This design was run with a modified .lib file in place of the original IHP SG13G2 PDK's. Gate delays, capacitances and power were changed (see the excerpt below), so these are not the results of the original IHP SG13G2. The PDK's .lef, .gds and wire RC files are unchanged.

## config.mk

```make
export PLATFORM = ihp-sg13g2
export DESIGN_NAME = prach_fft3_sched
export DESIGN_NICKNAME = d
export VERILOG_FILES = /design/src/rtl/prach_fft3_sched.sv
export SDC_FILE = /design/constraint.sdc
export NUM_CORES = 1
export LEC_CHECK = 0
export ABC_AREA = 1
export ABC_CLOCK_PERIOD_IN_PS = 4110
export BUFFER_PORTS_ARGS = -buffer_cell sg13g2_buf_2
export CAP_MARGIN = 10
export CORE_ASPECT_RATIO = 0.5
export CORE_MARGIN = 22
export CORE_UTILIZATION = 49
export CTS_CLUSTER_SIZE = 5
export DETAILED_ROUTE_END_ITERATION = 10
export LIB_FILES = /design/modified/sg13g2_stdcell_typ_1p20V_25C.lib
export PLACE_DENSITY = 0.87
export SYNTH_ARGS = -nofsm -noshare
export SYNTH_HDL_FRONTEND = slang
export SYNTH_SLANG_ARGS = --single-unit
export TNS_END_PERCENT = 50
```

## constraint.sdc

```tcl
create_clock -name clk -period 4.11 [get_ports clk]
set_clock_uncertainty 0.05 [all_clocks]
set_input_delay 0.822 -clock clk [delete_from_list [all_inputs] [get_ports clk]]
set_output_delay 0.822 -clock clk [all_outputs]
set_load 0.02 [all_outputs]
```

## src/rtl/prach_fft3_sched.sv

```systemverilog
// Scheduler that time-shares one 3-point DIT FFT datapath between two
// requesters. Each grant moves one 3-sample block. A small tag FIFO records
// which requester owns each block in flight, so every result triple leaving
// the FFT can be labelled with its owner.
//
// Handshake: a sample moves on a rising edge where reqk_valid && reqk_ready.
// reqk_ready depends only on the registered FSM state, never on reqk_valid.
// A requester holds its sample stable until that edge, and may drop valid
// between samples without losing its grant.
module prach_fft3_sched #(
    parameter int TAG_DEPTH = 4,
    parameter int NUM_REQ   = 2
) (
    input  logic        clk,
    input  logic        rst,
    input  logic [17:0] req0_dr,
    input  logic [17:0] req0_di,
    input  logic        req0_valid,
    output logic        req0_ready,
    input  logic [17:0] req1_dr,
    input  logic [17:0] req1_di,
    input  logic        req1_valid,
    output logic        req1_ready,
    output logic [17:0] fft_din_dr,
    output logic [17:0] fft_din_di,
    output logic        fft_din_dv,
    output logic        fft_sync_in,
    input  logic [17:0] fft_dout_dr,
    input  logic [17:0] fft_dout_di,
    input  logic        fft_dout_dv,
    input  logic        fft_sync_out,
    output logic [17:0] res_dr,
    output logic [17:0] res_di,
    output logic        res_dv,
    output logic        res_sync,
    output logic        res_id,
    output logic        err_orphan,
    output logic [1:0]  fsm_state
);

    localparam int ID_W  = (NUM_REQ > 1) ? $clog2(NUM_REQ) : 1;
    localparam int PTR_W = $clog2(TAG_DEPTH);

    typedef enum logic [1:0] {
        IDLE  = 2'd0,
        BUSY0 = 2'd1,
        BUSY1 = 2'd2
    } state_t;

    state_t           state;
    logic             prio;      // requester that wins when both are valid
    logic [1:0]       in_cnt;    // index of the next sample to accept in the block
    logic [1:0]       out_cnt;   // index expected for the next FFT output sample

    logic [ID_W-1:0]  tag_mem [TAG_DEPTH];
    logic [PTR_W-1:0] wr_ptr;
    logic [PTR_W-1:0] rd_ptr;
    logic [PTR_W:0]   tag_cnt;

    logic             tag_full;
    logic             tag_empty;
    logic             grant_req;
    logic             grant_id;
    logic             in_acc;
    logic             pop;
    logic [1:0]       out_idx;

    assign tag_full   = (tag_cnt == (PTR_W+1)'(TAG_DEPTH));
    assign tag_empty  = (tag_cnt == '0);
    assign req0_ready = (state == BUSY0);
    assign req1_ready = (state == BUSY1);
    assign in_acc     = (req0_ready && req0_valid) || (req1_ready && req1_valid);
    assign fsm_state  = state;

    // A sync from the FFT restarts the output count, so a stray sample cannot
    // misalign the triples that follow it.
    assign out_idx = fft_sync_out ? 2'd0 : out_cnt;
    assign pop     = fft_dout_dv && !tag_empty && (out_idx == 2'd2);

    // Grant decision in IDLE: round robin on contention, blocked while the tag FIFO is full.
    always_comb begin
        grant_req = 1'b0;
        grant_id  = 1'b0;
        if (state == IDLE && !tag_full) begin
            if (req0_valid && req1_valid) begin
                grant_req = 1'b1;
                grant_id  = prio;
            end else if (req0_valid) begin
                grant_req = 1'b1;
                grant_id  = 1'b0;
            end else if (req1_valid) begin
                grant_req = 1'b1;
                grant_id  = 1'b1;
            end
        end
    end

    // Block FSM: hold the grant until the third accepted sample of the block.
    always_ff @(posedge clk or posedge rst) begin
        if (rst) begin
            state  <= IDLE;
            prio   <= 1'b0;
            in_cnt <= 2'd0;
        end else begin
            case (state)
                IDLE: begin
                    if (grant_req) begin
                        state <= grant_id ? BUSY1 : BUSY0;
                        prio  <= ~grant_id;
                    end
                end
                BUSY0, BUSY1: begin
                    if (in_acc) begin
                        if (in_cnt == 2'd2) begin
                            in_cnt <= 2'd0;
                            state  <= IDLE;
                        end else begin
                            in_cnt <= in_cnt + 2'd1;
                        end
                    end
                end
                default: state <= IDLE;
            endcase
        end
    end

    // Register accepted samples toward the FFT; data holds when nothing is accepted.
    always_ff @(posedge clk or posedge rst) begin
        if (rst) begin
            fft_din_dr  <= '0;
            fft_din_di  <= '0;
            fft_din_dv  <= 1'b0;
            fft_sync_in <= 1'b0;
        end else begin
            fft_din_dv  <= in_acc;
            fft_sync_in <= in_acc && (in_cnt == 2'd0);
            if (in_acc) begin
                fft_din_dr <= (state == BUSY1) ? req1_dr : req0_dr;
                fft_din_di <= (state == BUSY1) ? req1_di : req0_di;
            end
        end
    end

    // Tag FIFO: push the owner on each grant, pop after the third output sample.
    always_ff @(posedge clk or posedge rst) begin
        if (rst) begin
            wr_ptr  <= '0;
            rd_ptr  <= '0;
            tag_cnt <= '0;
            for (int i = 0; i < TAG_DEPTH; i++) begin
                tag_mem[i] <= '0;
            end
        end else begin
            if (grant_req) begin
                tag_mem[wr_ptr] <= ID_W'(grant_id);
                wr_ptr          <= wr_ptr + 1'b1;
            end
            if (pop) begin
                rd_ptr <= rd_ptr + 1'b1;
            end
            case ({grant_req, pop})
                2'b10:   tag_cnt <= tag_cnt + 1'b1;
                2'b01:   tag_cnt <= tag_cnt - 1'b1;
                default: tag_cnt <= tag_cnt;
            endcase
        end
    end

    // Result stage: label each FFT output with its owner and flag outputs that have no owner.
    always_ff @(posedge clk or posedge rst) begin
        if (rst) begin
            res_dr     <= '0;
            res_di     <= '0;
            res_dv     <= 1'b0;
            res_sync   <= 1'b0;
            res_id     <= 1'b0;
            out_cnt    <= 2'd0;
            err_orphan <= 1'b0;
        end else begin
            res_dv   <= fft_dout_dv;
            res_sync <= fft_dout_dv && fft_sync_out;
            if (fft_dout_dv) begin
                res_dr  <= fft_dout_dr;
                res_di  <= fft_dout_di;
                res_id  <= tag_empty ? 1'b0 : tag_mem[rd_ptr][0];
                out_cnt <= (out_idx == 2'd2) ? 2'd0 : out_idx + 2'd1;
                if (tag_empty) begin
                    err_orphan <= 1'b1;
                end
            end
        end
    end

endmodule

```

## ihp-sg13g2_excerpts/config.mk

```make
# Excerpt of ihp-sg13g2/config.mk
# A value set with ?= is a default, which the design's own settings replace.
export DONT_USE_CELLS += \
sg13g2_lgcp_1 \
sg13g2_sighold \
sg13g2_slgcp_1 \
sg13g2_dfrbp_2
export IO_PLACER_V ?= Metal2
export IO_PLACER_H ?= Metal3
export CORE_MARGIN ?= 17.5
export PLACE_DENSITY ?= 0.65
export MIN_ROUTING_LAYER    ?= Metal2
export MAX_ROUTING_LAYER    ?= Metal5
```

## ihp-sg13g2_excerpts/tech.lef

```lef
# Excerpt of ihp-sg13g2/lef/sg13g2_tech.lef
LAYER Metal2
  TYPE ROUTING ;
  DIRECTION VERTICAL ;
  PITCH 0.48 ;
  WIDTH 0.20 ;
END Metal2
LAYER Metal3
  TYPE ROUTING ;
  DIRECTION HORIZONTAL ;
  PITCH 0.42 ;
  WIDTH 0.20 ;
END Metal3
LAYER Metal4
  TYPE ROUTING ;
  DIRECTION VERTICAL ;
  PITCH 0.48 ;
  WIDTH 0.20 ;
END Metal4
LAYER Metal5
  TYPE ROUTING ;
  DIRECTION HORIZONTAL ;
  PITCH 0.42 ;
  WIDTH 0.20 ;
END Metal5
# Excerpt of ihp-sg13g2/lef/sg13g2_stdcell.lef
SITE CoreSite
  CLASS CORE ;
  SIZE 0.48 BY 3.78 ;
END CoreSite
```

## ihp-sg13g2_excerpts/setRC.tcl

```tcl
# Excerpt of ihp-sg13g2/setRC.tcl
# kohm/um and pF/um, for estimates until the routed wires are extracted.
set_layer_rc -layer Metal2 -resistance 2.53519E-03 -capacitance 1.69121E-04
set_layer_rc -layer Metal3 -resistance 1.54329E-03 -capacitance 1.82832E-04
set_layer_rc -layer Metal4 -resistance 6.31424E-04 -capacitance 1.66454E-04
set_layer_rc -layer Metal5 -resistance 6.84051E-04 -capacitance 8.57431E-05
set_wire_rc -signal -resistance 2.07259E-03 -capacitance 1.73072E-04
set_wire_rc -clock -resistance 2.48603E-03 -capacitance 1.44812E-04
```

## ihp-sg13g2_excerpts/modified/cells.lib

```liberty
/* modified .lib (not the original values) */
/* An excerpt, not the whole library; the values are the modified ones that the flow read. It holds,
   for a selection of cell families, the type with the most instances after synthesis of the first
   run. Some cells of the worst setup path after synthesis of the first run are included. Some of
   that path's arcs have their delay table, with only the index points near the path's slews and
   loads. The other tables are samples, cut to their first index points. Everything else is left
   out. */
/* /design/modified/sg13g2_stdcell_typ_1p20V_25C.lib (modified) */
library (sg13g2_stdcell_typ_1p20V_25C) {
  delay_model : table_lookup;
  capacitive_load_unit (1,pf);
  leakage_power_unit : "1pW";
  time_unit : "1ns";
  voltage_unit : "1V";
  nom_voltage : 1.2;
  power_lut_template (POWER_7x7ds1) {
    variable_1 : input_transition_time;
    variable_2 : total_output_net_capacitance;
  }
  lu_table_template (TIMING_DELAY_7x7ds1) {
    variable_1 : input_net_transition;
    variable_2 : total_output_net_capacitance;
  }
  power_lut_template (passive_POWER_7x1ds1) {
    variable_1 : input_transition_time;
  }
  cell (sg13g2_a21oi_1) {
    area : 9.072;
    cell_leakage_power : 232.388;
    pin (Y) {
      direction : "output";
      function : "!((A1*A2)+B1)";
      max_capacitance : 0.3;
      timing () {
        related_pin : "A1";
        timing_sense : negative_unate;
        timing_type : combinational;
        cell_rise (TIMING_DELAY_7x7ds1) {
          index_1 ("0.0186, 0.0966");
          index_2 ("0.001, 0.0234, 0.039");
          values ( \
            "0.0623906, 0.237675, 0.357419", \
            "0.0966216, 0.280845, 0.401153" \
          );
        }
      }
    }
    pin (A1) {
      direction : "input";
      capacitance : 0.00274267;
      rise_capacitance : 0.00271719;
      fall_capacitance : 0.00276815;
    }
    pin (A2) {
      direction : "input";
      capacitance : 0.00277504;
      rise_capacitance : 0.0028172;
      fall_capacitance : 0.00273288;
    }
    pin (B1) {
      direction : "input";
      capacitance : 0.00261924;
      rise_capacitance : 0.00268341;
      fall_capacitance : 0.00255509;
    }
  }
  cell (sg13g2_and2_1) {
    area : 9.072;
    cell_leakage_power : 218.8;
    pin (X) {
      direction : "output";
      function : "(A*B)";
      max_capacitance : 0.3;
    }
    pin (A) {
      direction : "input";
      capacitance : 0.00251713;
      rise_capacitance : 0.00251893;
      fall_capacitance : 0.00251533;
    }
    pin (B) {
      direction : "input";
      capacitance : 0.00251076;
      rise_capacitance : 0.0025636;
      fall_capacitance : 0.00245791;
    }
  }
  cell (sg13g2_and2_2) {
    area : 10.8864;
    pin (X) {
      direction : "output";
      function : "(A*B)";
      max_capacitance : 0.6;
      timing () {
        related_pin : "B";
        timing_sense : positive_unate;
        timing_type : combinational;
        cell_rise (TIMING_DELAY_7x7ds1) {
          index_1 ("0.174, 0.3294, 0.6408");
          index_2 ("0.001, 0.0468, 0.078");
          values ( \
            "0.121471, 0.18892, 0.225991", \
            "0.152567, 0.223117, 0.260145", \
            "0.197829, 0.274726, 0.311465" \
          );
        }
      }
    }
    pin (A) {
      direction : "input";
      capacitance : 0.00251325;
      rise_capacitance : 0.00251721;
      fall_capacitance : 0.00250928;
    }
    pin (B) {
      direction : "input";
      capacitance : 0.00252769;
      rise_capacitance : 0.0025853;
      fall_capacitance : 0.00247008;
    }
  }
  cell (sg13g2_buf_2) {
    area : 9.072;
    cell_leakage_power : 236.008;
    pin (X) {
      direction : "output";
      function : "A";
      max_capacitance : 0.6;
      timing () {
        related_pin : "A";
        timing_sense : positive_unate;
        timing_type : combinational;
        cell_rise (TIMING_DELAY_7x7ds1) {
          index_1 ("0.0186, 0.0966");
          index_2 ("0.0468, 0.078, 0.1296");
          values ( \
            "0.142608, 0.192063, 0.273367", \
            "0.186137, 0.235537, 0.316785" \
          );
        }
      }
    }
    pin (A) {
      direction : "input";
      capacitance : 0.00288119;
      rise_capacitance : 0.0029293;
      fall_capacitance : 0.00283307;
    }
  }
  cell (sg13g2_buf_8) {
    area : 23.5872;
    pin (X) {
      direction : "output";
      function : "A";
      max_capacitance : 2.4;
      timing () {
        related_pin : "A";
        timing_sense : positive_unate;
        timing_type : combinational;
        cell_rise (TIMING_DELAY_7x7ds1) {
          index_1 ("0.0186, 0.0966");
          index_2 ("0.001, 0.1872");
          values ( \
            "0.0631336, 0.145443", \
            "0.105857, 0.189495" \
          );
        }
      }
    }
    pin (A) {
      direction : "input";
      capacitance : 0.00942236;
      rise_capacitance : 0.00957974;
      fall_capacitance : 0.00926499;
    }
  }
  cell (sg13g2_dfrbpq_1) {
    area : 48.9888;
    cell_leakage_power : 842.351;
    pin (Q) {
      direction : "output";
      function : "IQ";
      max_capacitance : 0.3;
      timing () {
        related_pin : "CLK";
        timing_sense : non_unate;
        timing_type : rising_edge;
        cell_rise (TIMING_DELAY_7x7ds1) {
          index_1 ("0.0186, 0.0966");
          index_2 ("0.0234, 0.039");
          values ( \
            "0.33455, 0.399957", \
            "0.39215, 0.457732" \
          );
        }
      }
    }
    pin (CLK) {
      direction : "input";
      capacitance : 0.00318513;
      rise_capacitance : 0.00341475;
      fall_capacitance : 0.00291724;
      internal_power () {
        rise_power (passive_POWER_7x1ds1) {
          index_1 ("0.0186, 0.0966");
          values ( \
            "0.00751182, 0.00724914" \
          );
        }
      }
    }
    pin (D) {
      direction : "input";
      capacitance : 0.00163256;
      rise_capacitance : 0.00162096;
      fall_capacitance : 0.00164418;
    }
    pin (RESET_B) {
      direction : "input";
      capacitance : 0.00584966;
      rise_capacitance : 0.00586108;
      fall_capacitance : 0.00584014;
    }
    ff (IQ,IQN) {
      clear : "RESET_B'";
      clocked_on : "CLK";
      next_state : "D";
    }
  }
  cell (sg13g2_inv_1) {
    area : 5.4432;
    cell_leakage_power : 106.475;
    pin (Y) {
      direction : "output";
      function : "!(A)";
      max_capacitance : 0.3;
      timing () {
        related_pin : "A";
        timing_sense : negative_unate;
        timing_type : combinational;
        cell_rise (TIMING_DELAY_7x7ds1) {
          index_1 ("0.0186, 0.0966, 0.174");
          index_2 ("0.001, 0.0234, 0.039");
          values ( \
            "0.0205647, 0.0848969, 0.128137", \
            "0.0398334, 0.127379, 0.172342", \
            "0.0494593, 0.16103, 0.211237" \
          );
        }
      }
    }
    pin (A) {
      direction : "input";
      capacitance : 0.00278143;
      rise_capacitance : 0.00283162;
      fall_capacitance : 0.00273124;
    }
  }
  cell (sg13g2_mux2_1) {
    area : 18.144;
    cell_leakage_power : 475.434;
    pin (X) {
      direction : "output";
      function : "(!S*A0)+(S*A1)";
      max_capacitance : 0.3;
      timing () {
        related_pin : "A0";
        timing_sense : positive_unate;
        timing_type : combinational;
        cell_rise (TIMING_DELAY_7x7ds1) {
          index_1 ("0.0186, 0.0966, 0.174");
          index_2 ("0.001, 0.0234, 0.039");
          values ( \
            "0.06221, 0.117818, 0.152772", \
            "0.0901744, 0.146045, 0.181074", \
            "0.109204, 0.165778, 0.20092" \
          );
        }
      }
      internal_power () {
        related_pin : "S";
        rise_power (POWER_7x7ds1) {
          index_1 ("0.0186, 0.0966, 0.174");
          index_2 ("0.001, 0.0234");
          values ( \
            "0.0105291, 0.0109705", \
            "0.0104231, 0.0108422", \
            "0.0103869, 0.0107239" \
          );
        }
      }
    }
    pin (A0) {
      direction : "input";
      capacitance : 0.00297519;
      rise_capacitance : 0.00302062;
      fall_capacitance : 0.00292975;
    }
    pin (A1) {
      direction : "input";
      capacitance : 0.00308653;
      rise_capacitance : 0.00313178;
      fall_capacitance : 0.00304128;
    }
    pin (S) {
      direction : "input";
      capacitance : 0.00540383;
      rise_capacitance : 0.00545335;
      fall_capacitance : 0.00535431;
    }
  }
  cell (sg13g2_nand2b_1) {
    area : 9.072;
    cell_leakage_power : 151.769;
    pin (Y) {
      direction : "output";
      function : "!(!A_N*B)";
      max_capacitance : 0.3;
      timing () {
        related_pin : "A_N";
        timing_sense : positive_unate;
        timing_type : combinational;
        cell_rise (TIMING_DELAY_7x7ds1) {
          index_1 ("0.0186, 0.0966, 0.174");
          index_2 ("0.001, 0.0234, 0.039");
          values ( \
            "0.0541735, 0.122266, 0.167527", \
            "0.0888587, 0.157544, 0.203001", \
            "0.110734, 0.180048, 0.225432" \
          );
        }
      }
    }
    pin (A_N) {
      direction : "input";
      capacitance : 0.00210765;
      rise_capacitance : 0.00213577;
      fall_capacitance : 0.00207952;
    }
    pin (B) {
      direction : "input";
      capacitance : 0.00284385;
      rise_capacitance : 0.00295509;
      fall_capacitance : 0.00273262;
    }
  }
  cell (sg13g2_nor2_1) {
    area : 7.2576;
    cell_leakage_power : 135.165;
    pin (Y) {
      direction : "output";
      function : "!(A+B)";
      max_capacitance : 0.3;
      timing () {
        related_pin : "A";
        timing_sense : negative_unate;
        timing_type : combinational;
        cell_rise (TIMING_DELAY_7x7ds1) {
          index_1 ("0.0186, 0.0966, 0.174");
          index_2 ("0.001, 0.0234, 0.039");
          values ( \
            "0.0427869, 0.176375, 0.26795", \
            "0.0669228, 0.208121, 0.300003", \
            "0.0800374, 0.23582, 0.328875" \
          );
        }
      }
    }
    pin (A) {
      direction : "input";
      capacitance : 0.00410492;
      rise_capacitance : 0.00406644;
      fall_capacitance : 0.00414339;
    }
    pin (B) {
      direction : "input";
      capacitance : 0.00394073;
      rise_capacitance : 0.00404024;
      fall_capacitance : 0.00384121;
    }
  }
  cell (sg13g2_o21ai_1) {
    area : 9.072;
    cell_leakage_power : 198.825;
    pin (Y) {
      direction : "output";
      function : "!((A1+A2)*B1)";
      max_capacitance : 0.3;
      timing () {
        related_pin : "A1";
        timing_sense : negative_unate;
        timing_type : combinational;
        cell_rise (TIMING_DELAY_7x7ds1) {
          index_1 ("0.0186, 0.0966");
          index_2 ("0.001, 0.0234, 0.039");
          values ( \
            "0.0721888, 0.241517, 0.357463", \
            "0.102976, 0.276515, 0.392766" \
          );
        }
      }
      internal_power () {
        related_pin : "B1";
        rise_power (POWER_7x7ds1) {
          index_1 ("0.0186, 0.0966");
          index_2 ("0.001, 0.0234, 0.039");
          values ( \
            "0.00134639, 0.00175468, 0.00174862", \
            "0.00122446, 0.00156704, 0.00159802" \
          );
        }
      }
    }
    pin (A1) {
      direction : "input";
      capacitance : 0.003911;
      rise_capacitance : 0.00401845;
      fall_capacitance : 0.00380355;
    }
    pin (A2) {
      direction : "input";
      capacitance : 0.0038751;
      rise_capacitance : 0.00409195;
      fall_capacitance : 0.00365825;
    }
    pin (B1) {
      direction : "input";
      capacitance : 0.00372317;
      rise_capacitance : 0.00382756;
      fall_capacitance : 0.00361878;
    }
  }
  cell (sg13g2_xnor2_1) {
    area : 14.5152;
    cell_leakage_power : 315.523;
    pin (Y) {
      direction : "output";
      function : "!(A^B)";
      max_capacitance : 0.3;
      timing () {
        related_pin : "A";
        timing_sense : non_unate;
        timing_type : combinational;
        cell_rise (TIMING_DELAY_7x7ds1) {
          index_1 ("0.0186, 0.0966");
          index_2 ("0.001, 0.0234, 0.039");
          values ( \
            "0.0462367, 0.158453, 0.234895", \
            "0.0696471, 0.185796, 0.262547" \
          );
        }
      }
    }
    pin (A) {
      direction : "input";
      capacitance : 0.00528448;
      rise_capacitance : 0.00531568;
      fall_capacitance : 0.00525328;
    }
    pin (B) {
      direction : "input";
      capacitance : 0.00478301;
      rise_capacitance : 0.00480303;
      fall_capacitance : 0.00476299;
    }
  }
}
```

(results with the modified .lib)
# After elaboration in Yosys (flattened, before gate mapping)
# Index checks and enable logic that the tools add are counted.
# W data, S select, Z words.
[word_totals]
regBits = 96
in_bits = 114
out_inout_bits = 82
wordCells = 89
[op_classes]
addsub = 6
magnitude_cmp = 3
n_eq_ne = 10
mux = 25
n_bitwise = 3
n_reduce_logical = 21
[ops]
columns = ["operator", "n"]
rows = [
  ["$mux W18", 2],
  ["$mux W2", 7],
  ["$mux W1", 11],
  ["$logic_and A1 B1 Y1", 9],
  ["$add A2 B1 Y2 const B", 4],
  ["$eq A2 B2 Y1 const B", 4],
  ["$ge A3 B3 Y1 const B", 2],
  ["$ne A2 B2 Y1 const B", 3],
  ["$not A2 Y3", 2],
  ["$pmux W3 S2", 1],
  ["$reduce_and A2 Y1", 3],
  ["$bwmux W4", 1],
  ["$eq A2 B1 Y1 const B", 2],
  ["$logic_not A2 Y1", 2],
  ["$pmux W2 S2", 1],
  ["$add A3 B1 Y3 const B", 1],
  ["$eq A3 B3 Y1 const B", 1],
  ["$logic_not A3 Y1", 1],
  ["$lt A3 B1 Y1 const B", 1],
  ["$reduce_and A3 Y1", 1],
  ["$sub A3 B1 Y3 const B", 1],
  ["$bmux W1 S2", 1],
  ["$demux W1 S2", 1],
  ["$logic_not A1 Y1", 2],
  ["4 further kinds", 4],
]

# Depth between registers and ports, before layout
# Gate-level depths: netlist of the first run.
[depth]
ltp_word = 7
mapped_depth = 10

# Worst setup path after synthesis of the first run
# No wires, ideal clock.
[synth_timing]
path_type = "reg2out"
from = "register state[1] (netlist: fsm_state[1])"
to = "output req1_ready"
arrival_time_ns = 0.836
required_ns = 3.238
path_slack_ns = 2.402
path_stages_with_launch = 5
path_buffers = 3
path_cell_list = "dfrbpq_1 > and2_2 > buf_8 > buf_8 > buf_2"
[synth_via]
elab_chain_cells = 1
[synth_lines]
columns = ["element", "line_no", "source"]
rows = [
  ["from (decl)", "50", "state_t state;"],
  ["from (signal assigned)", "108", "state <= grant_id ? BUSY1 : BUSY0;"],
  ["$eq A2 B2 Y1", "71", "assign req1_ready = (state == BUSY1);"],
  ["to (decl)", "23", "output logic req1_ready,"],
]
# No other way between the ends.

# Worst setup path in the final report of the first run
# Ends and elaborated chain as after synthesis.

# Cells and area after synthesis of the first run, for the excerpt's cell types
[synth_cells_by_type]
columns = ["cell_type", "n", "total_area_um2"]
rows = [
  ["dfrbpq_1", 96, 4702.9],
  ["o21ai_1", 49, 444.5],
  ["nor2_1", 41, 297.6],
  ["nand2b_1", 40, 362.9],
  ["mux2_1", 37, 671.3],
  ["inv_1", 22, 119.8],
  ["a21oi_1", 19, 172.4],
  ["buf_2", 10, 90.7],
  ["xnor2_1", 5, 72.6],
  ["buf_8", 4, 94.3],
  ["and2_1", 2, 18.1],
  ["and2_2", 1, 10.9],
  ["types not in the excerpt (14)", 71, 814.7],
  ["total", 397, 7872.7],
]

# Slew, load and delay along the worst setup path after synthesis of the first run
# No wires, ideal clock.
[synth_path_start]
path_type = "reg2out"
launch_clk_at_ns = 0.0000
[synth_path_arcs]
columns = ["cell_type", "pins", "edge_in_out", "input_slew_ns", "load_pF", "arc_delay_ns", "out_arrival_ns"]
rows = [
  ["dfrbpq_1", "CLK->Q", "rise->rise", 0.0000, 0.0344, 0.3669, 0.3669],
  ["and2_2", "B->X", "rise->rise", 0.2222, 0.0096, 0.1439, 0.5108],
  ["buf_8", "A->X", "rise->rise", 0.0364, 0.0178, 0.0804, 0.5912],
  ["buf_8", "A->X", "rise->rise", 0.0263, 0.0307, 0.0805, 0.6717],
  ["buf_2", "A->X", "rise->rise", 0.0328, 0.0556, 0.1644, 0.8362],
]
[synth_path_end]
arrival_time_ns = 0.8362
required_ns = 3.2380
path_slack_ns = 2.4018

(results with the modified .lib)
==> metrics.txt, run 1 <==
# TYPE chip_impl_metric gauge
chip_impl_metric{name="clock.fmax",unit="MHz"} 466
chip_impl_metric{name="postCtsSetupRepairBufs",unit=""} 0
chip_impl_metric{name="clkLatencyLatePin",unit="ns"} 0.35
chip_impl_info{name="path_type_of_the_worst_min_delay_path",value="flop to flop"} 1
chip_impl_metric{name="synth_area_per_cell",unit="um2"} 19.8
chip_impl_info{name="criticalPathCategory",value="flop to primary output"} 1
chip_impl_metric{name="die_footprint",unit="um2"} 29800
chip_impl_metric{name="drt_first_iter_violations",unit=""} 191
chip_impl_metric{name="antennaDiodeCount",unit=""} 0
chip_impl_metric{name="postLayoutSetupSlackWorst",unit="ns"} 1.96
chip_impl_info{name="final_common_cell",value="sg13g2_buf_2"} 1
chip_impl_metric{name="drt_pass1_iterations",unit=""} 4
chip_impl_metric{name="avgViaCountPerCell",unit=""} 5.72
chip_impl_metric{name="ctsResizeCount",unit=""} 0
chip_impl_metric{name="synth.cell_area",unit="um2"} 7870
chip_impl_metric{name="final.hold.worst_slack",unit="ns"} 0.360
chip_impl_metric{name="setup_viol",unit=""} 0
chip_impl_metric{name="dieHeight",unit="um"} 134
chip_impl_metric{name="clkSlewWorstSetupHoldPaths",unit="ns"} 0.03
chip_impl_metric{name="placementRows",unit=""} 23
chip_impl_metric{name="layout_worst_path_cycle_share",unit="%"} 52.2
chip_impl_info{name="timing.critical_path.from",value="fsm_state[1]$_DFFE_PP0P_"} 1
chip_impl_metric{name="dp_worst_setup_slack",unit="ns"} 1.88
chip_impl_metric{name="power_density",unit="nW/um2"} 296
chip_impl_metric{name="irDropWorstVdd",unit="V"} 0.00388
chip_impl_metric{name="critical_path_arrival",unit="ns"} 1.27
chip_impl_info{name="worst_hold_path.endpoint",value="res_dr[12]$_DFFE_PP0P_"} 1
chip_impl_metric{name="pin_count_of_the_biggest_net_entering_global_routing",unit=""} 17
chip_impl_info{name="regToRegEndpoint",value="fft_din_dr[7]$_DFFE_PP0P_"} 1
chip_impl_metric{name="multi_input_gate_area",unit="um2"} 2660
chip_impl_metric{name="grt_antenna_before_repair",unit=""} 0
chip_impl_metric{name="timing.hold.worst_path_depth",unit=""} 1
chip_impl_metric{name="wirelength",unit="um"} 18100
chip_impl_metric{name="core_area",unit="um2"} 15600
chip_impl_metric{name="number_of_non_filler_instances_in_the_completed_layout",unit=""} 630
chip_impl_metric{name="cts-htree-levels",unit=""} 4
chip_impl_metric{name="setup_tns",unit="ns"} 0
chip_impl_metric{name="drv.max_cap_violation_count",unit=""} 0
chip_impl_info{name="cts_tree",value="built"} 1
chip_impl_metric{name="dpl_cell_area",unit="um2"} 9600
chip_impl_info{name="run_status",value="finished, violations left"} 1
chip_impl_metric{name="yosysSeqAreaShare",unit="%"} 59.7
chip_impl_metric{name="count_of_filler_cells_inserted_in_the_layout",unit=""} 725
chip_impl_metric{name="vias",unit=""} 3603
chip_impl_metric{name="synth-warning-count",unit=""} 1
chip_impl_metric{name="drc",unit=""} 0
chip_impl_metric{name="first_global_vias",unit=""} 3618
chip_impl_metric{name="wl_per_cell",unit="um"} 28.8
chip_impl_info{name="worst_r2r_startpoint",value="fsm_state[1]$_DFFE_PP0P_"} 1
chip_impl_info{name="holdCritStartpoint",value="res_dr[12]$_DFFE_PP0P_"} 1
chip_impl_info{name="layout.cells.most_common_list",value="sg13g2_buf_2, sg13g2_dfrbpq_1, sg13g2_o21ai_1, sg13g2_buf_1, sg13g2_nor2_1"} 1
chip_impl_metric{name="hold_violations",unit=""} 0
chip_impl_metric{name="timing.slew.headroom",unit="%"} 83.0
chip_impl_metric{name="ctsHoldBuffers",unit=""} 0
chip_impl_metric{name="placement.io_buffers",unit=""} 195
chip_impl_info{name="violated_checks",value="fanout limit"} 1
chip_impl_metric{name="mappedNetlistNets",unit=""} 511
chip_impl_info{name="unrepaired_setup_endpoints_after_global_routing",value="false"} 1
chip_impl_metric{name="max_slew.worst_pin.slew",unit="ns"} 0.426
chip_impl_metric{name="area.sequential",unit="um2"} 4700
chip_impl_metric{name="synth_cell_types",unit=""} 26
chip_impl_metric{name="grt_first_pass_wirelength",unit="um"} 26900
chip_impl_metric{name="design_area",unit="um2"} 10300
chip_impl_metric{name="r2r_cells",unit=""} 9
chip_impl_metric{name="worst-path-max-fanout",unit=""} 8
chip_impl_metric{name="nWellTaps",unit=""} 0
chip_impl_metric{name="die_width",unit="um"} 223
chip_impl_metric{name="clock_path_buffers",unit=""} 2
chip_impl_metric{name="yosys_register_bits",unit=""} 96
chip_impl_metric{name="pin_count",unit=""} 196
chip_impl_metric{name="grt.overflow.total",unit=""} 0
chip_impl_metric{name="finalPower",unit="mW"} 3.06
chip_impl_metric{name="total_clock_buffers_created_by_cts",unit=""} 17
chip_impl_metric{name="number_of_max_fanout_violations_in_the_final_report",unit=""} 1
chip_impl_metric{name="num-nets-final",unit=""} 746
chip_impl_metric{name="antenna_nets_post_route",unit=""} 0
chip_impl_metric{name="postSynthCellCount",unit=""} 397
chip_impl_metric{name="grtUsageTotal",unit="%"} 8.08
chip_impl_metric{name="layout-drive-gt1-share",unit="%"} 37.8
chip_impl_info{name="cts_root_buf",value="sg13g2_buf_8"} 1
chip_impl_metric{name="place_hpwl",unit="um"} 14700
chip_impl_metric{name="initial_utilization",unit="%"} 50.6
chip_impl_metric{name="cts.sinks",unit=""} 96
chip_impl_metric{name="dp_cells",unit=""} 613
chip_impl_metric{name="regToRegSetupSlack",unit="ns"} 2.07
chip_impl_metric{name="drv_slew",unit=""} 0
chip_impl_metric{name="utilization",unit="%"} 66.5
chip_impl_info{name="worstSetupStartpointType",value="flop"} 1
chip_impl_metric{name="finalWeightedCongestion",unit=""} 0.567
chip_impl_metric{name="area.growth.synth_to_final",unit="%"} 31.4
chip_impl_metric{name="critPathRequiredTime",unit="ns"} 3.24
chip_impl_metric{name="period_minus_slack",unit="ns"} 2.15
chip_impl_info{name="endpoint_kind",value="primary output"} 1
chip_impl_metric{name="leakage",unit="nW"} 579
registers in the layout, indices dropped and copies added (netlist names), 3 cells and up:
| name | cells |
|---|---|
| tag_cnt | 3 |
| fft_din_dr | 18 |
| res_di | 18 |
| res_dr | 18 |
| tag_mem | 4 |
| fft_din_di | 18 |
per-layer routing:
| layer | vias up | GRT usage, % | wire length, um |
|---|---|---|---|
| Metal1 | 1861 | - | - |
| Metal2 | 1658 | 23.2 | 10800 |
| Metal3 | 82 | 10.8 | 6690 |
| Metal4 | 2 | 0 | 620 |
| Metal5 | - | 0 | 5 |
worst max-delay path: stages, from the launching register on:
cell	delay, ns
sg13g2_dfrbpq_1	0.34
sg13g2_and2_2	0.13
sg13g2_buf_1	0.25
sg13g2_buf_2	0.20
cell families after synthesis:
| logic type | Yosys count | synth area share [%] |
|---|---|---|
| AO/OA/AOI/OAI | 86 | 11.1 |
| AND/OR/NAND/NOR | 125 | 13.2 |
| buffers and inverters | 48 | 6.45 |
| XOR/XNOR | 5 | 0.922 |
| multiplexers | 37 | 8.53 |
| flip-flops | 96 | 59.7 |
cell usage after synthesis:
cell type / n / area [um2]
sg13g2_a21o_1: 1 / 12.7
sg13g2_xnor2_1: 5 / 72.6
sg13g2_dfrbpq_1: 96 / 4700
sg13g2_nand2_2: 3 / 32.7
sg13g2_nor2_1: 41 / 298
sg13g2_inv_4: 1 / 10.9
sg13g2_buf_8: 4 / 94.3
sg13g2_o21ai_1: 49 / 445
sg13g2_buf_2: 10 / 90.7
sg13g2_buf_4: 5 / 72.6
sg13g2_a21oi_1: 19 / 172
sg13g2_inv_1: 22 / 120
sg13g2_buf_1: 3 / 21.8
sg13g2_a21oi_2: 17 / 247
sg13g2_and2_2: 1 / 10.9
sg13g2_and2_1: 2 / 18.1
sg13g2_nor3_2: 1 / 16.3
sg13g2_nand4_1: 2 / 21.8
sg13g2_nand3_1: 9 / 81.6
sg13g2_nor3_1: 2 / 18.1
sg13g2_buf_16: 2 / 90.7
sg13g2_inv_2: 1 / 7.26
sg13g2_nor2_2: 2 / 21.8
sg13g2_nand2_1: 22 / 160
sg13g2_nand2b_1: 40 / 363
sg13g2_mux2_1: 37 / 671
how the worst max path moves through the flow:
stage	end	slack (ns)
2_1_floorplan	err_orphan$_DFFE_PP0P_	0.86
3_3_place_gp	fft_din_di[10]$_DFFE_PP0P_	1.92
3_5_place_dp	fft_din_di[9]$_DFFE_PP0P_	1.88
4_1_cts	req1_ready	1.93
5_1_grt	fft_din_dr[11]$_DFFE_PP0P_	1.87
6_report	req1_ready	1.96
power breakdown:
group | internal [mW] | switching (mW)
combinational | 0.341 | 0.520
clock | 0.693 | 0.293
sequential | 1.11 | 0.109
total | 2.14 | 0.921
final cells by class:
type / count / share of cell area, %
flip-flops and latches: 96 / 45.4
multi-input cells: 253 / 25.7
repair buffers: 240 / 20.3
clock buffers: 17 / 7.24
inverters: 24 / 1.33
Power figures use the tool's default switching activity.
==> inputs of run 2 (changes only) <==
--- a/config.mk
+++ b/config.mk
@@ -6,16 +6,16 @@
 export NUM_CORES = 1
 export LEC_CHECK = 0
 export ABC_AREA = 1
-export ABC_CLOCK_PERIOD_IN_PS = 4110
+export ABC_CLOCK_PERIOD_IN_PS = 1880
 export BUFFER_PORTS_ARGS = -buffer_cell sg13g2_buf_2
 export CAP_MARGIN = 10
 export CORE_ASPECT_RATIO = 0.5
 export CORE_MARGIN = 22
-export CORE_UTILIZATION = 49
+export CORE_UTILIZATION = 45
 export CTS_CLUSTER_SIZE = 5
 export DETAILED_ROUTE_END_ITERATION = 10
 export LIB_FILES = /design/modified/sg13g2_stdcell_typ_1p20V_25C.lib
-export PLACE_DENSITY = 0.87
+export PLACE_DENSITY = 0.85
 export SYNTH_ARGS = -nofsm -noshare
 export SYNTH_HDL_FRONTEND = slang
 export SYNTH_SLANG_ARGS = --single-unit
==> constraint.sdc (replaced) <==
create_clock -name clk -period 1.88 [get_ports clk]
set_clock_uncertainty 0.05 [all_clocks]
set_input_delay 0.376 -clock clk [delete_from_list [all_inputs] [get_ports clk]]
set_output_delay 0.376 -clock clk [all_outputs]
set_load 0.02 [all_outputs]
(results with the modified .lib)
==> run 2 against run 1 <==
Effect of this change: first-iteration DRC count increased by 4.7%; sequential share of layout area down 0.24 points; design area is 0.53% higher; clock-buffer cell count unchanged; global-route usage fell by 0.77 points; sequential power up 120%; critical path depth unchanged; flip-flop and latch count stayed put; critical path type unchanged; combinational power up 120%; clock power is 120% higher; the run still ends with fanout limit unresolved; total power up 120%.
==> metrics.txt, run 2 (synthesized netlist as in run 1, its figures left out) <==
# TYPE chip_impl_metric gauge
chip_impl_metric{name="dieHeight",unit="um"} 138
chip_impl_metric{name="die_width",unit="um"} 231
chip_impl_metric{name="design_area",unit="um2"} 10400
chip_impl_metric{name="grt_antenna_before_repair",unit=""} 0
chip_impl_info{name="endpoint_kind",value="primary output"} 1
chip_impl_metric{name="die_footprint",unit="um2"} 31800
chip_impl_metric{name="first_global_vias",unit=""} 3595
chip_impl_metric{name="drt_first_iter_violations",unit=""} 200
chip_impl_metric{name="max_stage_delay",unit="ns"} 0.34
chip_impl_metric{name="final.hold.worst_slack",unit="ns"} 0.170
chip_impl_metric{name="vias",unit=""} 3515
chip_impl_info{name="critical_path.slowest_cell",value="sg13g2_dfrbpq_1"} 1
chip_impl_info{name="cp_top_family",value="buffers and inverters"} 1
chip_impl_info{name="cts_root_buf",value="sg13g2_buf_8"} 1
chip_impl_metric{name="layout_worst_path_cycle_share",unit="%"} 86.8
chip_impl_metric{name="setup_tns",unit="ns"} 0
chip_impl_metric{name="total_clock_buffers_created_by_cts",unit=""} 17
chip_impl_metric{name="clock.fmax",unit="MHz"} 613
chip_impl_metric{name="grt_first_pass_wirelength",unit="um"} 26200
chip_impl_metric{name="nWellTaps",unit=""} 0
chip_impl_info{name="crit_path_cell_trace",value="and2_2 > buf_1 > buf_2"} 1
chip_impl_metric{name="antennaDiodeCount",unit=""} 0
chip_impl_metric{name="finalWeightedCongestion",unit=""} 0.562
chip_impl_metric{name="dpl_cell_area",unit="um2"} 9650
chip_impl_metric{name="max_slew.worst_pin.slew",unit="ns"} 0.352
chip_impl_metric{name="antenna_nets_post_route",unit=""} 0
chip_impl_info{name="path_type_of_the_worst_min_delay_path",value="input port to flop"} 1
chip_impl_metric{name="cts.sinks",unit=""} 96
chip_impl_metric{name="grt.overflow.total",unit=""} 0
chip_impl_info{name="final_common_cell",value="sg13g2_buf_2"} 1
chip_impl_info{name="worstSetupStartpointType",value="flop"} 1
chip_impl_metric{name="placement.io_buffers",unit=""} 195
chip_impl_metric{name="avgViaCountPerCell",unit=""} 5.53
chip_impl_metric{name="drc",unit=""} 0
chip_impl_metric{name="postCtsSetupRepairBufs",unit=""} 0
chip_impl_metric{name="pin_count_of_the_biggest_net_entering_global_routing",unit=""} 17
chip_impl_info{name="cts_tree",value="built"} 1
chip_impl_info{name="violated_checks",value="fanout limit"} 1
chip_impl_metric{name="ctsResizeCount",unit=""} 0
chip_impl_metric{name="number_of_max_fanout_violations_in_the_final_report",unit=""} 1
chip_impl_metric{name="layout-drive-gt1-share",unit="%"} 38.4
chip_impl_metric{name="hold_violations",unit=""} 0
chip_impl_info{name="criticalPathCategory",value="flop to primary output"} 1
chip_impl_metric{name="wl_per_cell",unit="um"} 27.9
chip_impl_metric{name="worstPathBufferInverterCount",unit=""} 2
chip_impl_metric{name="clkSlewWorstSetupHoldPaths",unit="ns"} 0.03
chip_impl_metric{name="clock_path_buffers",unit=""} 2
chip_impl_metric{name="drv_slew",unit=""} 0
chip_impl_metric{name="core_area",unit="um2"} 16900
chip_impl_metric{name="area.growth.synth_to_final",unit="%"} 32.1
chip_impl_metric{name="power_density",unit="nW/um2"} 642
chip_impl_metric{name="drv.max_cap_violation_count",unit=""} 0
chip_impl_metric{name="num-nets-final",unit=""} 752
chip_impl_metric{name="critical_path_arrival",unit="ns"} 1.21
chip_impl_metric{name="irDropWorstVdd",unit="V"} 0.0141
chip_impl_info{name="layout.cells.most_common_list",value="sg13g2_buf_2, sg13g2_dfrbpq_1, sg13g2_o21ai_1, sg13g2_buf_1, sg13g2_nor2_1"} 1
chip_impl_metric{name="timing.slew.headroom",unit="%"} 86.0
chip_impl_metric{name="setup_viol",unit=""} 0
chip_impl_metric{name="worst-path-max-fanout",unit=""} 8
chip_impl_metric{name="placementRows",unit=""} 24
chip_impl_metric{name="leakage",unit="nW"} 693
chip_impl_metric{name="cts-htree-levels",unit=""} 4
chip_impl_metric{name="clkLatencyLatePin",unit="ns"} 0.35
chip_impl_metric{name="wirelength",unit="um"} 17700
chip_impl_info{name="run_status",value="finished, violations left"} 1
chip_impl_info{name="unrepaired_setup_endpoints_after_global_routing",value="false"} 1
chip_impl_metric{name="period_minus_slack",unit="ns"} 1.63
chip_impl_metric{name="initial_utilization",unit="%"} 46.5
chip_impl_metric{name="drt_pass1_iterations",unit=""} 4
chip_impl_metric{name="critPathRequiredTime",unit="ns"} 1.45
chip_impl_metric{name="grtUsageTotal",unit="%"} 7.30
chip_impl_metric{name="place_hpwl",unit="um"} 14900
chip_impl_metric{name="ctsHoldBuffers",unit=""} 0
chip_impl_metric{name="pin_count",unit=""} 196
==> run 2: changes by cell type in the layout (fill, tap and decap cells not counted), sizes merged <==
cell,change
buf,+6
==> run 2: where the power goes <==
part | internal (mW) | total (mW) | switching (mW)
Clock | 1.51 | 2.15 | 0.640
Sequential | 2.42 | 2.65 | 0.234
Combinational | 0.750 | 1.87 | 1.12
Total | 4.68 | 6.68 | 2.00
==> run 2: worst paths after layout <==
kind / to / slack (ns) / cells after the start / from
max: req1_ready / 0.25 / 3 / fsm_state[1]$_DFFE_PP0P_
min: res_dr[9]$_DFFE_PP0P_ / 0.17 / 2 / fft_dout_dr[9]
max reg2reg: fft_din_di[14]$_DFFE_PP0P_ / 0.35 / 7 / fsm_state[1]$_DFFE_PP0P_
min reg2reg: err_orphan$_DFFE_PP0P_ / 0.35 / 2 / err_orphan$_DFFE_PP0P_
max in group asynchronous: fft_din_di[8]$_DFFE_PP0P_ / 0.90 / 4 / rst
min in group asynchronous: fft_din_dr[11]$_DFFE_PP0P_ / 0.30 / 2 / rst
==> run 2: metal layers <==
| metal | part of all wire (%) | global-route usage, % | routed length, um | up-vias |
|---|---|---|---|---|
| Metal5 | 0 | 0 | 0 | - |
| Metal4 | 3.8 | 0.221 | 669 | 0 |
| Metal3 | 35 | 9.51 | 6290 | 84 |
| Metal2 | 61 | 20.9 | 10800 | 1560 |
| Metal1 | - | - | - | 1871 |
==> run 2: stage by stage <==
stage          instances  setup WS [ns]  util (%)  power [mW]
6_report             636          0.248      61.4        6.68
5_1_grt              636          0.165      61.4        6.99
4_1_cts              636          0.228      61.4        6.73
3_5_place_dp         619          0.374      57.0        4.55
3_3_place_gp         619          0.428      57.0        4.48
2_1_floorplan        397         0.0814         -        3.92
==> run 2: cell type report <==
class	instances	area, um2
fill	823	6540
sequential	96	4700
multi-input combinational	253	2660
timing repair buffer	246	2150
clock buffer	17	749
inverter	24	140
==> inputs of run 3 (changes only) <==
--- a/config.mk
+++ b/config.mk
@@ -11,11 +11,11 @@
 export CAP_MARGIN = 10
 export CORE_ASPECT_RATIO = 0.5
 export CORE_MARGIN = 22
-export CORE_UTILIZATION = 45
+export CORE_UTILIZATION = 25
 export CTS_CLUSTER_SIZE = 5
 export DETAILED_ROUTE_END_ITERATION = 10
 export LIB_FILES = /design/modified/sg13g2_stdcell_typ_1p20V_25C.lib
-export PLACE_DENSITY = 0.85
+export PLACE_DENSITY = 0.54
 export SYNTH_ARGS = -nofsm -noshare
 export SYNTH_HDL_FRONTEND = slang
 export SYNTH_SLANG_ARGS = --single-unit
(results with the modified .lib)
==> run 3 against run 2 <==
Effect of this change: the run still ends with fanout limit unresolved; highest routed layer unchanged; first-iteration DRC count decreased by 22%; non-clock buffer count grew 1; setup slack got worse by 0.034 ns; design area grew 0.10%; combinational power grew 2%; via count is 2.3% lower; maximum frequency fell by 2.0%; clock power is essentially flat.
==> metrics.txt, run 3 (synthesized netlist as in run 1, its figures left out) <==
# TYPE chip_impl_metric gauge
chip_impl_info{name="run_status",value="finished, violations left"} 1
chip_impl_info{name="violated_checks",value="fanout limit"} 1
chip_impl_info{name="cts_root_buf",value="sg13g2_buf_8"} 1
chip_impl_info{name="unrepaired_setup_endpoints_after_global_routing",value="false"} 1
chip_impl_metric{name="num-nets-final",unit=""} 753
chip_impl_metric{name="avgViaCountPerCell",unit=""} 5.39
chip_impl_metric{name="area.growth.synth_to_final",unit="%"} 32.3
chip_impl_metric{name="drc",unit=""} 0
chip_impl_metric{name="placementRows",unit=""} 33
chip_impl_metric{name="final.hold.worst_slack",unit="ns"} 0.162
chip_impl_metric{name="hold_violations",unit=""} 0
chip_impl_metric{name="cp_num_cells",unit=""} 3
chip_impl_metric{name="cts-htree-levels",unit=""} 4
chip_impl_metric{name="setup_tns",unit="ns"} 0
chip_impl_metric{name="max_slew.worst_pin.slew",unit="ns"} 0.325
chip_impl_info{name="worstSetupStartpointType",value="flop"} 1
chip_impl_metric{name="pin_count_of_the_biggest_net_entering_global_routing",unit=""} 17
chip_impl_metric{name="power_density",unit="nW/um2"} 647
chip_impl_info{name="path_type_of_the_worst_min_delay_path",value="input port to flop"} 1
chip_impl_metric{name="count_of_filler_cells_inserted_in_the_layout",unit=""} 2040
chip_impl_metric{name="finalWeightedCongestion",unit=""} 0.481
chip_impl_metric{name="total_clock_buffers_created_by_cts",unit=""} 17
chip_impl_metric{name="wirelength",unit="um"} 18900
chip_impl_metric{name="area.sequential",unit="um2"} 4700
chip_impl_metric{name="grtUsageTotal",unit="%"} 5.03
chip_impl_metric{name="wl_per_cell",unit="um"} 29.6
chip_impl_info{name="critical_path.slowest_cell",value="sg13g2_dfrbpq_1"} 1
chip_impl_metric{name="leakage",unit="nW"} 1870
chip_impl_metric{name="grt_first_pass_wirelength",unit="um"} 27700
chip_impl_metric{name="die_footprint",unit="um2"} 50000
chip_impl_info{name="cp_top_family",value="buffers and inverters"} 1
chip_impl_info{name="crit_path_cell_trace",value="and2_2 > buf_1 > buf_2"} 1
chip_impl_metric{name="nWellTaps",unit=""} 0
chip_impl_metric{name="grt_antenna_before_repair",unit=""} 0
chip_impl_metric{name="placement.io_buffers",unit=""} 195
chip_impl_metric{name="worst-path-max-fanout",unit=""} 8
chip_impl_metric{name="pin_count",unit=""} 196
chip_impl_metric{name="irDropWorstVdd",unit="V"} 0.00701
chip_impl_metric{name="setup_viol",unit=""} 0
chip_impl_metric{name="drv.max_cap_violation_count",unit=""} 0
chip_impl_metric{name="regToRegSetupSlack",unit="ns"} 0.41
chip_impl_metric{name="number_of_max_fanout_violations_in_the_final_report",unit=""} 1
chip_impl_metric{name="first_global_vias",unit=""} 3625
chip_impl_metric{name="core_area",unit="um2"} 31300
chip_impl_metric{name="timing.slew.headroom",unit="%"} 87.0
chip_impl_metric{name="vias",unit=""} 3433
chip_impl_metric{name="ctsHoldBuffers",unit=""} 0
chip_impl_metric{name="postCtsSetupRepairBufs",unit=""} 0
chip_impl_metric{name="layout_worst_path_cycle_share",unit="%"} 88.6
chip_impl_metric{name="multi_input_gate_area",unit="um2"} 2660
chip_impl_metric{name="dieHeight",unit="um"} 169
chip_impl_info{name="cts_tree",value="built"} 1
chip_impl_metric{name="worstPathBufferInverterCount",unit=""} 2
chip_impl_metric{name="layout-drive-gt1-share",unit="%"} 38.6
chip_impl_metric{name="ctsResizeCount",unit=""} 0
chip_impl_info{name="final_common_cell",value="sg13g2_buf_2"} 1
chip_impl_metric{name="clock_path_buffers",unit=""} 2
chip_impl_metric{name="period_minus_slack",unit="ns"} 1.67
chip_impl_metric{name="antennaDiodeCount",unit=""} 0
chip_impl_metric{name="antenna_nets_post_route",unit=""} 0
chip_impl_metric{name="grt.overflow.total",unit=""} 0
chip_impl_metric{name="clkSlewWorstSetupHoldPaths",unit="ns"} 0.04
chip_impl_metric{name="drt_first_iter_violations",unit=""} 156
chip_impl_metric{name="initial_utilization",unit="%"} 25.2
chip_impl_metric{name="r2r_cells",unit=""} 7
chip_impl_metric{name="die_width",unit="um"} 295
chip_impl_metric{name="cts.sinks",unit=""} 96
chip_impl_metric{name="drt_pass1_iterations",unit=""} 4
chip_impl_metric{name="utilization",unit="%"} 33.3
chip_impl_metric{name="critPathRequiredTime",unit="ns"} 1.45
chip_impl_info{name="endpoint_kind",value="primary output"} 1
chip_impl_metric{name="timing.hold.worst_path_depth",unit=""} 2
chip_impl_metric{name="clock.fmax",unit="MHz"} 600
chip_impl_info{name="layout.cells.most_common_list",value="sg13g2_buf_2, sg13g2_dfrbpq_1, sg13g2_o21ai_1, sg13g2_buf_1, sg13g2_nor2_1"} 1
chip_impl_metric{name="max_stage_delay",unit="ns"} 0.35
chip_impl_metric{name="critical_path_arrival",unit="ns"} 1.24
chip_impl_metric{name="drv_slew",unit=""} 0
chip_impl_metric{name="clkLatencyLatePin",unit="ns"} 0.36
chip_impl_info{name="criticalPathCategory",value="flop to primary output"} 1
chip_impl_metric{name="place_hpwl",unit="um"} 15700
-- run 3: cell types whose count changed in the layout (fill, tap and decap cells not counted) --
cell,previous run,this run
sg13g2_buf_1,46,45
sg13g2_buf_2,200,202
-- run 3: worst paths after layout --
| path | end | startpoint |
|---|---|---|
| max in group asynchronous | res_dv$_DFF_PP0_ | rst |
| min reg2reg | rd_ptr[1]$_DFFE_PP0P_ | rd_ptr[1]$_DFFE_PP0P_ |
| max | req1_ready | fsm_state[1]$_DFFE_PP0P_ |
| max reg2reg | fft_din_di[15]$_DFFE_PP0P_ | fsm_state[1]$_DFFE_PP0P_ |
| min in group asynchronous | rd_ptr[0]$_DFFE_PP0P_ | rst |
| min | res_di[16]$_DFFE_PP0P_ | fft_dout_di[16] |
-- run 3: where the power goes --
part	total, mW	switching, mW	internal, mW
combinational	1.91	1.15	0.763
sequential	2.64	0.223	2.42
clock	2.18	0.668	1.51
-- run 3: final cells by class --
class                           count  area share, %
Sequential cell                    96           45.2
Multi-Input combinational cell    253           25.6
Timing Repair Buffer              247           20.7
Clock buffer                       17           7.20
Inverter                           24           1.34
-- run 3: stage by stage --
step	std cells	power, mW	area (um2)	setup WS, ns
2_1_floorplan	397	3.92	7870	0.0814
3_3_place_gp	620	4.58	9660	0.427
3_5_place_dp	620	4.61	9660	0.391
4_1_cts	637	6.83	10400	0.153
5_1_grt	637	7.11	10400	0.0737
6_report	637	6.73	10400	0.214
-- run 3: routing by layer --
| metal | share of wire [%] | routed length, um | up-vias | track usage (%) |
|---|---|---|---|---|
| Metal2 | 69 | 12900 | 1526 | 15.4 |
| Metal5 | 0 | 0 | - | 0 |
| Metal1 | - | - | 1874 | - |
| Metal3 | 30 | 5690 | 33 | 5.79 |
| Metal4 | 1.3 | 249 | 0 | 0 |
